File: config.mk
export PLATFORM = ihp-sg13g2
export DESIGN_NAME = i2c_bus_conditioner
export DESIGN_NICKNAME = d
export VERILOG_FILES = /design/src/rtl/i2c_bus_conditioner.sv
export SDC_FILE = /design/constraint.sdc
export NUM_CORES = 1
export LEC_CHECK = 0
export BUFFER_PORTS_ARGS = -buffer_cell sg13g2_buf_2
export CAP_MARGIN = 20
export CORE_AREA = 18 18 81 84
export CTS_CLUSTER_DIAMETER = 50
export CTS_CLUSTER_SIZE = 5
export DETAILED_ROUTE_END_ITERATION = 8
export DIE_AREA = 0 0 99 102
export GPL_TIMING_DRIVEN = 0
export REMOVE_ABC_BUFFERS = 1
export SKIP_CTS_REPAIR_TIMING = 1
export SYNTH_ARGS = -nofsm -noshare
export SYNTH_HDL_FRONTEND = slang
export SYNTH_SLANG_ARGS = --single-unit
export TNS_END_PERCENT = 5
File: constraint.sdc
create_clock -name clk -period 0.8 [get_ports clk]
set_input_delay 0.12 -clock clk [delete_from_list [all_inputs] [get_ports clk]]
set_output_delay 0.12 -clock clk [all_outputs]
set_load 0.03 [all_outputs]
File: src/rtl/i2c_bus_conditioner.sv
// i2c_bus_conditioner
// Per-channel I2C line conditioning: synchronise raw SCL/SDA, digitally
// debounce them, then decode START / STOP / data-bit events and track
// whether the bus is busy.
// Optional feature: define I2C_BUS_CONDITIONER_ARB_LOST_EN to enable the
// sticky arbitration-loss detector. When undefined, arb_lost is tied to 0.
module i2c_bus_conditioner #(
  parameter int NUM_CH      = 1,
  parameter int SYNC_STAGES = 2,
  parameter int FILT_CYC    = 3
) (
  input  logic              clk,
  input  logic              resetn,
  input  logic [NUM_CH-1:0] scl_in,
  input  logic [NUM_CH-1:0] sda_in,
  input  logic [NUM_CH-1:0] sda_out,
  output logic [NUM_CH-1:0] scl_filt,
  output logic [NUM_CH-1:0] sda_filt,
  output logic [NUM_CH-1:0] start_det,
  output logic [NUM_CH-1:0] stop_det,
  output logic [NUM_CH-1:0] bit_valid,
  output logic [NUM_CH-1:0] bit_val,
  output logic [NUM_CH-1:0] bus_busy,
  output logic [NUM_CH-1:0] arb_lost
);

  localparam int NUM_LINES = 2 * NUM_CH;
  localparam int CNT_W     = $clog2(FILT_CYC + 1);
  // The filter toggles on the cycle the count would reach FILT_CYC, so the
  // stored count never needs to hold FILT_CYC itself.
  localparam logic [CNT_W-1:0] CNT_LAST = CNT_W'(FILT_CYC - 1);

  localparam logic [0:0] ST_IDLE = 1'b0;
  localparam logic [0:0] ST_BUSY = 1'b1;

  // Lines [NUM_CH-1:0] are SCL, lines [2*NUM_CH-1:NUM_CH] are SDA.
  logic [NUM_LINES-1:0] raw_lines;
  logic [NUM_LINES-1:0] filt_lines;

  assign raw_lines = {sda_in, scl_in};
  assign scl_filt  = filt_lines[NUM_CH-1:0];
  assign sda_filt  = filt_lines[NUM_LINES-1:NUM_CH];

  for (genvar gi = 0; gi < NUM_LINES; gi++) begin : g_line
    logic [SYNC_STAGES-1:0] sync_reg;
    logic [CNT_W-1:0]       cnt_reg;
    logic                   filt_reg;
    logic                   differ;

    assign differ = sync_reg[SYNC_STAGES-1] ^ filt_reg;

    // Metastability synchroniser; resets to the idle-high bus level.
    always_ff @(posedge clk or negedge resetn) begin
      if (!resetn) begin
        sync_reg <= '1;
      end else begin
        sync_reg <= {sync_reg[SYNC_STAGES-2:0], raw_lines[gi]};
      end
    end

    // Debounce: accept a change only after it persists FILT_CYC cycles.
    always_ff @(posedge clk or negedge resetn) begin
      if (!resetn) begin
        cnt_reg  <= '0;
        filt_reg <= 1'b1;
      end else if (!differ) begin
        cnt_reg <= '0;
      end else if (cnt_reg == CNT_LAST) begin
        cnt_reg  <= '0;
        filt_reg <= ~filt_reg;
      end else begin
        cnt_reg <= cnt_reg + 1'b1;
      end
    end

    assign filt_lines[gi] = filt_reg;
  end

  for (genvar gi = 0; gi < NUM_CH; gi++) begin : g_ch
    logic       scl_prev_reg;
    logic       sda_prev_reg;
    logic       start_reg;
    logic       stop_reg;
    logic       bv_reg;
    logic       bval_reg;
    logic [0:0] state_reg;
    logic [0:0] state_next;
    logic       start_cond;
    logic       stop_cond;
    logic       rise_cond;

    // SCL must be high on both sides of the SDA edge, which also rules out
    // a simultaneous SCL/SDA change being taken as START or STOP.
    assign start_cond = scl_prev_reg & scl_filt[gi] &  sda_prev_reg & ~sda_filt[gi];
    assign stop_cond  = scl_prev_reg & scl_filt[gi] & ~sda_prev_reg &  sda_filt[gi];
    assign rise_cond  = ~scl_prev_reg & scl_filt[gi];

    // Bus-state transition: START (incl. repeated) -> BUSY, STOP -> IDLE.
    always_comb begin
      state_next = state_reg;
      if (start_cond) begin
        state_next = ST_BUSY;
      end else if (stop_cond) begin
        state_next = ST_IDLE;
      end
    end

    // Edge history, registered event pulses and bus state.
    always_ff @(posedge clk or negedge resetn) begin
      if (!resetn) begin
        scl_prev_reg <= 1'b1;
        sda_prev_reg <= 1'b1;
        start_reg    <= 1'b0;
        stop_reg     <= 1'b0;
        bv_reg       <= 1'b0;
        bval_reg     <= 1'b0;
        state_reg    <= ST_IDLE;
      end else begin
        scl_prev_reg <= scl_filt[gi];
        sda_prev_reg <= sda_filt[gi];
        start_reg    <= start_cond;
        stop_reg     <= stop_cond;
        bv_reg       <= rise_cond;
        bval_reg     <= rise_cond & sda_filt[gi];
        state_reg    <= state_next;
      end
    end

    assign start_det[gi] = start_reg;
    assign stop_det[gi]  = stop_reg;
    assign bit_valid[gi] = bv_reg;
    assign bit_val[gi]   = bval_reg;
    assign bus_busy[gi]  = (state_reg == ST_BUSY);

`ifdef I2C_BUS_CONDITIONER_ARB_LOST_EN
    logic arb_reg;
    logic arb_set;

    // We released SDA but the bus reads low on a sampled bit: another
    // master won the bus.
    assign arb_set = bv_reg & (state_reg == ST_BUSY) & sda_out[gi] & ~sda_filt[gi];

    // Sticky loss flag; a new loss outranks a coincident STOP.
    always_ff @(posedge clk or negedge resetn) begin
      if (!resetn) begin
        arb_reg <= 1'b0;
      end else if (arb_set) begin
        arb_reg <= 1'b1;
      end else if (stop_reg) begin
        arb_reg <= 1'b0;
      end
    end

    assign arb_lost[gi] = arb_reg;
`else
    assign arb_lost[gi] = 1'b0;
`endif
  end

`ifndef I2C_BUS_CONDITIONER_ARB_LOST_EN
  // sda_out only feeds the arbitration detector.
  logic unused_sda_out;
  assign unused_sda_out = ^sda_out;
`endif

endmodule
* After elaboration in Yosys (flattened, before gate mapping)
Cells that the tools add are included.
** Operators by class
- $add $sub $neg :: 2
- $mul :: 0
- Div/mod/pow operators :: 0
- Magnitude comparators :: 0
- Eq/ne operators :: 2
- Shifts and indexed selects :: 0
- Multiplexer cells :: 6
- Bitwise operators :: 13
- Reduce and logical (&&, ||, !) cells :: 3
** Operators with widths (count)
- 2-bit two-way mux :: 4
- 1-bit AND :: 7
- 2-bit by 1-bit adder with 2-bit output (second input constant) :: 2
- 2-bit equality test (second input constant) :: 2
- 1-bit NOT :: 4
- 2-bit AND reduction :: 2
- 1-bit two-way mux :: 2
- 2-bit nonzero test :: 1
- 1-bit XOR :: 2
** Storage, ports and cells
- Bits in registers :: 17
- Bits in latches :: 0
- Bits in writable memories :: 0
- Memory bits (read-only) :: 0
- Input bits :: 5
- Output and inout port bits :: 8
- Memories kept :: 0

* Logic depth before layout (Yosys ltp)
Gate-level depths: netlist of the first run.
- Depth in word-level cells :: 5
- Gate-level depth with buffers :: 3
- Mapped depth without buffers :: 3

* Least setup slack after synthesis of the first run
OpenSTA, ideal clock, no wires.
- Path type :: register to register
- Start point :: register g_line[1].filt_reg (netlist: sda_filt)
- End point :: register g_ch[0].state_reg (netlist: bus_busy)
- Arrival time :: 0.524 ns
- Data required time :: 0.680 ns
- Slack :: 0.156 ns
- Stages on the path, launching flop included :: 4
- Path buffers :: 0
- Clock period less this slack :: 0.644 ns
- Cell sequence :: dfrbpq_1 -> inv_4 -> nor4_2 -> nand3b_1
** On the way
- Longest elaborated chain between the ends :: 3
- Elaborated cells between the ends (all ways) :: 5
- Those cells by class :: mux: 1; bitwise: 3; reduce/logical: 1
** Ends and longest elaborated chain
- start, declared :: line 47 : logic filt_reg;
- start signal, assigned :: line 70 : filt_reg <= ~filt_reg;
- 1-bit NOT * :: line 94 : assign start_cond = scl_prev_reg & scl_filt[gi] & sda_prev_reg & ~sda_filt[gi];
- 1-bit AND * :: line 94
- named net g_ch[0].start_cond :: line 88 : logic start_cond;
- 1-bit two-way mux or 2-bit nonzero test (tied branches)
- end signal, assigned :: line 125 : state_reg <= state_next;
- end, declared :: line 86 : logic [0:0] state_reg;
The timed path passes the listed nets; every way through them passes the cells marked *.
A chain may end at the register's enable or synchronous reset.

* Worst setup path in the final report of the first run
- Start point :: register g_line[1].filt_reg (netlist: sda_filt)
- End point :: output sda_filt
** RTL lines
- end, declared :: line 18 : output logic [NUM_CH-1:0] sda_filt,
No word-level cell between the ends.

==> results.tsv, run 1 <==
stage	metric	value	unit
logic_synthesis	synth_compound_area_frac	0.0166	
critical_path	reg2regPathDepth	3	
layout	antennaDiodeCount	0	
logic_synthesis	synth-xor-area-share	0.0265	
min_path	min_path_cells	2	
floorplanning	ios	13	
global_route	grt_pass1_vias	371	
global_route	grt_start_max_net_pins	9	
logic_synthesis	avgSynthCellArea	25.4	um^2
floorplanning	die_area	10100	um^2
floorplanning	rows	17	
job	maxCapViolCount	0	
power	p_per_area	1970	nW/um^2
critical_path	worst_path_dominant_cell_family	flip-flops	
critical_path	cp_slowest_cell	dfrbpq_2	
cts	clock_path_buffers	2	
logic_synthesis	yosysSeqAreaShare	0.761	
routing	drt-total-wl	1400	um
logic_synthesis	synth.area.top_cells	dfrbpq_1 76%, nor3_1 3.3%, inv_1 3.0%	
placement	gp_congestion	0.489	
timing	worst_slew_margin_rel	0.917	
critical_path	startpoint_type	flip-flop	
cts	clock-sinks	17	
cts	path_clk_slew	0.06	ns
placement	portBuffers	10	
power	irDropWorstVdd	6.78	mV
logic_synthesis	synth-simple-area-share	0.108	
timing	grt_setup_unrepaired	no	
layout	final_nets	66	
global_route	grt_overflow	0	
logic_synthesis	yosysTopAreaCellShare	0.761	
critical_path	max_stage_delay	0.24	ns
cts	htree_levels	2	
run_status	outcome	finished clean	
logic_synthesis	syn_area	1090	um^2
routing	drc_errors	0	
floorplanning	taps	0	
routing	routedWlPerCell	22.5	um
layout	final_cell_mix	15 x dfrbpq_1, 15 x buf_2, 9 x inv_1	
floorplanning	coreArea	4010	um^2
timing	finalSetupTns	0	ns
logic_synthesis	synthMuxAreaShare	0.0348	
timing	fmax	1450	MHz
cts	cts_tree	built	
routing	num_vias	313	
routing	ant_nets	0	
logic_synthesis	yosys_warnings	1	
timing	tightest_slew	0.208	ns
routing	initialDrtViolationCount	13	
power	p_leak	177	nW
critical_path	crit_path_end_kind	output pin	
cts	root_buffer	buf_2	
cts	cts_buffers	5	
global_route	antenna_found_initial	0	
floorplanning	initial_core_util	0.273	
routing	vias_per_cell	5.05	
logic_synthesis	post_synth_inst_count	43	
timing	finalHoldViolations	0	
timing	maxSlewViolCount	0	
critical_path	cp_num_buf_inv	2	
min_path	hold_path_class	in -> reg	
layout	drive_above_1_share	0.323	
timing	setup_violations	0	
cts	clk_latency	0.18	ns
timing	fanout_violations	0	
floorplanning	dieHeight	102	um
global_route	grt_first_pass_wirelength	2420	um
placement	dpl_worst_slack	0.138	ns
layout	fill_cells	267	
layout	syn_to_final_growth	14.9	%
critical_path	path_max_fanout	6	
timing	fin_crit_sh	0.859	
logic_synthesis	yosysTopAreaCell	dfrbpq_1	
logic_synthesis	ys_ff_latch	17	
global_route	grt_use_total	0.0237	
timing	fin_ws	0.113	ns
power	power	2.48	mW
logic_synthesis	synth_comb_area_leader	simple AND/OR/NAND/NOR gates	
critical_path	path_depth	2	
routing	first_pass_iters	3	
placement	dp_hpwl	999	um
timing	fin_skew	0.00553	ns
critical_path	crit_required	0.68	ns
critical_path	critPathKind	reg -> out	
timing	fin_crit	0.687	ns
logic_synthesis	synth_cell_types	15	
floorplanning	fp.dieW	99	um
critical_path	path_cells	inv_4 > buf_2	
critical_path	cp_data_arrival_time	0.57	ns
timing	whs	0.0379	ns
cell type report:
type	instances	area, um^2	share of cell area
Tie cell	1	7.26	0.00577
Sequential cell	17	836	0.665
Clock buffer	5	45.4	0.0361
Multi-Input combinational cell	17	203	0.162
Timing Repair Buffer	12	105	0.0837
Inverter	7	43.5	0.0346
Clock inverter	3	16.3	0.0130
cells by family after synthesis:
kind of cell              count (synthesis)
DFF                                      17
muxes                                     2
other                                     1
xor gates and xnor gates                  2
AOI/OAI and AO/OA                         2
and+or+nand+nor                          11
buffers and inverters                     8
synth_stat cells, drive strengths merged:
cell type / n
and2: 1
buf: 1
dfrbpq: 17
inv: 7
mux2: 2
nand3b: 1
nor2b: 3
nor3: 4
nor4: 2
o21ai: 2
tielo: 1
xnor2: 2
layer usage:
layer   vias up  GRT usage  wire [um]
Metal1      185          -          -
Metal2      128     0.0531        698
Metal3        0     0.0424        697
Metal4        0          0          0
Metal5        -          0          0
path summary, 6_finish.rpt:
kind	end	slack, ns	start
min in group asynchronous	stop_det$_DFF_PN0_	0.12	resetn
max in group asynchronous	g_ch[0].scl_prev_reg$_DFF_PN1_	0.41	resetn
worst min register to register	g_line[1].sync_reg[1]$_DFF_PN1_	0.20	g_line[1].sync_reg[0]$_DFF_PN1_
worst max register to register	bus_busy$_DFFE_PN0P_	0.16	sda_filt$_DFFE_PN1P_
worst min-delay path	g_line[0].sync_reg[0]$_DFF_PN1_	0.04	scl_in
worst max-delay path	sda_filt	0.11	sda_filt$_DFFE_PN1P_
where the power goes:
part | switching [mW] | internal (mW)
clock network | 0.185 | 0.135
logic | 0.265 | 0.223
registers | 0.144 | 1.52
per-stage QoR:
stage / instance area, um^2 / util / std cells
floorplan: 1090 / - / 42
global placement: 1180 / 0.294 / 52
detailed placement: 1190 / 0.297 / 54
CTS: 1250 / 0.313 / 62
global route: 1260 / 0.314 / 62
finish: 1260 / 0.314 / 62
No activity file was read; power rests on OpenSTA's default activity.
==> run 2: changes to the inputs <==
--- a/config.mk
+++ b/config.mk
@@ -13,6 +13,7 @@
 export DETAILED_ROUTE_END_ITERATION = 8
 export DIE_AREA = 0 0 99 102
 export GPL_TIMING_DRIVEN = 0
+export RECOVER_POWER = 100
 export REMOVE_ABC_BUFFERS = 1
 export SKIP_CTS_REPAIR_TIMING = 1
 export SYNTH_ARGS = -nofsm -noshare
==> run 2 against run 1 <==
  * Sequential share of layout area increased by 1.2 points
  * Largest power group unchanged
  * Clock-buffer cell count unchanged
  * Highest routed layer is now Metal4
  * Routed wire length decreased by 0.79%
  * Final cell count stayed put
  * Total power down 1.4%
  * Non-clock buffer count unchanged
  * Critical path depth grew 1
  * Global-route usage stayed put
  * Final area decreased by 1.7%
==> results.tsv, run 2 (synthesis gave the netlist of run 1 again) <==
stage	metric	value	unit
run_status	outcome	finished clean	
global_route	grt_overflow	0	
timing	fin_crit_sh	0.883	
layout	design_area	1240	um^2
cts	cts_tree	built	
critical_path	cp_slowest_cell	dfrbpq_2	
timing	fin_skew	0.00553	ns
timing	finalSetupTns	0	ns
routing	initialDrtViolationCount	12	
routing	routedWlPerCell	22.3	um
timing	tightest_slew	0.209	ns
layout	final_nets	66	
critical_path	path_max_fanout	6	
layout	drive_above_1_share	0.210	
critical_path	crit_required	0.86	ns
layout	antennaDiodeCount	0	
cts	path_clk_slew	0.06	ns
routing	drt-total-wl	1380	um
floorplanning	taps	0	
power	pwr-share-clk	0.130	
min_path	hold_start	scl_in	
floorplanning	fp.dieW	99	um
min_path	hold_path_class	in -> reg	
critical_path	critPathKind	reg -> reg	
global_route	grt_first_pass_wirelength	2420	um
routing	first_pass_iters	3	
timing	worst_slew_margin_rel	0.917	
critical_path	max_stage_delay	0.23	ns
power	sequentialPowerShare	0.679	
power	netSwitchingFraction	0.238	
floorplanning	initial_core_util	0.273	
critical_path	cp_data_arrival_time	0.77	ns
routing	vias_per_cell	5.02	
global_route	grt_use_total	0.0237	
placement	dp_hpwl	999	um
floorplanning	rows	17	
routing	ant_nets	0	
layout	syn_to_final_growth	12.9	%
critical_path	path_cells	inv_4 > nor4_1 > nand3b_1	
layout	final_cell_mix	15 x dfrbpq_1, 9 x inv_1, 9 x buf_2	
layout	mostFrequentLayoutCell	dfrbpq_1	
floorplanning	dieHeight	102	um
routing	num_vias	311	
critical_path	startpoint_type	flip-flop	
timing	fin_crit	0.706	ns
global_route	grt_pass1_vias	371	
power	p_leak	177	nW
timing	fmax	1420	MHz
power	power_switching	581	uW
global_route	grt_start_max_net_pins	9	
placement	portBuffers	10	
timing	maxSlewViolCount	0	
timing	grt_setup_unrepaired	no	
cts	clock_path_buffers	2	
cts	root_buffer	buf_2	
power	irDropWorstVdd	6.72	mV
global_route	antenna_found_initial	0	
power	p_per_area	1980	nW/um^2
power	p_int	1.86	mW
cts	cts_buffers	5	
routing	drc_errors	0	
critical_path	r2r_setup_slack	0.09	ns
critical_path	cp_num_buf_inv	1	
timing	fanout_violations	0	
critical_path	r2r_start	sda_filt$_DFFE_PN1P_	
critical_path	worst_path_dominant_cell_family	simple AND/OR/NAND/NOR gates	
timing	finalHoldViolations	0	
placement	gp_congestion	0.489	
power	comb_power_share	0.190	
cts	clk_latency	0.18	ns
cts	htree_levels	2	
floorplanning	coreArea	4010	um^2
critical_path	crit_path_end_kind	flip-flop	
placement	placed_area	1190	um^2
critical_path	startpoint	sda_filt$_DFFE_PN1P_	
timing	setup_violations	0	
floorplanning	ios	13	
cts	clock-sinks	17	
job	maxCapViolCount	0	
floorplanning	die_area	10100	um^2
[run 2: changes by cell type in the layout (fill, tap and decap cells not counted)]
cell    delta
buf_1      +6
buf_2      -6
nor4_1     +1
nor4_2     -1
[run 2: area by class of cell]
type | count | area, um^2
fillers | 272 | 2770
flip-flops and latches | 17 | 836
multi-input cells | 17 | 192
repair buffers | 12 | 94.3
clock buffers | 5 | 45.4
inverters | 7 | 43.5
clock inverters | 3 | 16.3
tie cells | 1 | 7.26
[run 2: power groups by stage]
stage	clock network [mW]	registers, mW	logic (mW)
2_1_floorplan	0	1.72	0.265
5_1_grt	0.371	1.69	0.521
6_report	0.318	1.66	0.465
3_5_place_dp	0	1.68	0.490
4_1_cts	0.333	1.67	0.496
3_3_place_gp	0	1.66	0.476
[run 2: worst reg2reg max path: stages, from the launching register on]
cell	delay, ns
dfrbpq_2	0.23
inv_4	0.04
nor4_1	0.20
nand3b_1	0.12
[run 2: per-stage QoR]
step | power (mW) | hold slack (ns) | utilization | std cells | worst slack, ns
final | 2.44 | 0.0379 | 0.308 | 62 | 0.0936
after global routing | 2.58 | 0.00994 | 0.308 | 62 | 0.0226
after CTS | 2.49 | 0.0272 | 0.313 | 62 | 0.0331
after detailed placement | 2.17 | 0.189 | 0.297 | 54 | 0.138
after global placement | 2.13 | 0.185 | 0.294 | 52 | 0.158
after floorplan | 1.99 | 0.171 | - | 42 | 0.156
[run 2: final timing paths]
check                                                   to  cells past startpoint
setup / recovery                      bus_busy$_DFFE_PN0P_                      3
hold / removal             g_line[0].sync_reg[0]$_DFF_PN1_                      2
setup reg to reg                      bus_busy$_DFFE_PN0P_                      3
hold reg to reg            g_line[1].sync_reg[1]$_DFF_PN1_                      0
max in group asynchronous   g_ch[0].scl_prev_reg$_DFF_PN1_                      2
min in group asynchronous               stop_det$_DFF_PN0_                      1
[run 2: per-layer routing]
layer	GRT usage	wire, um
Metal3	0.0424	681
Metal2	0.0531	702
Metal5	0	0
Metal4	0	1
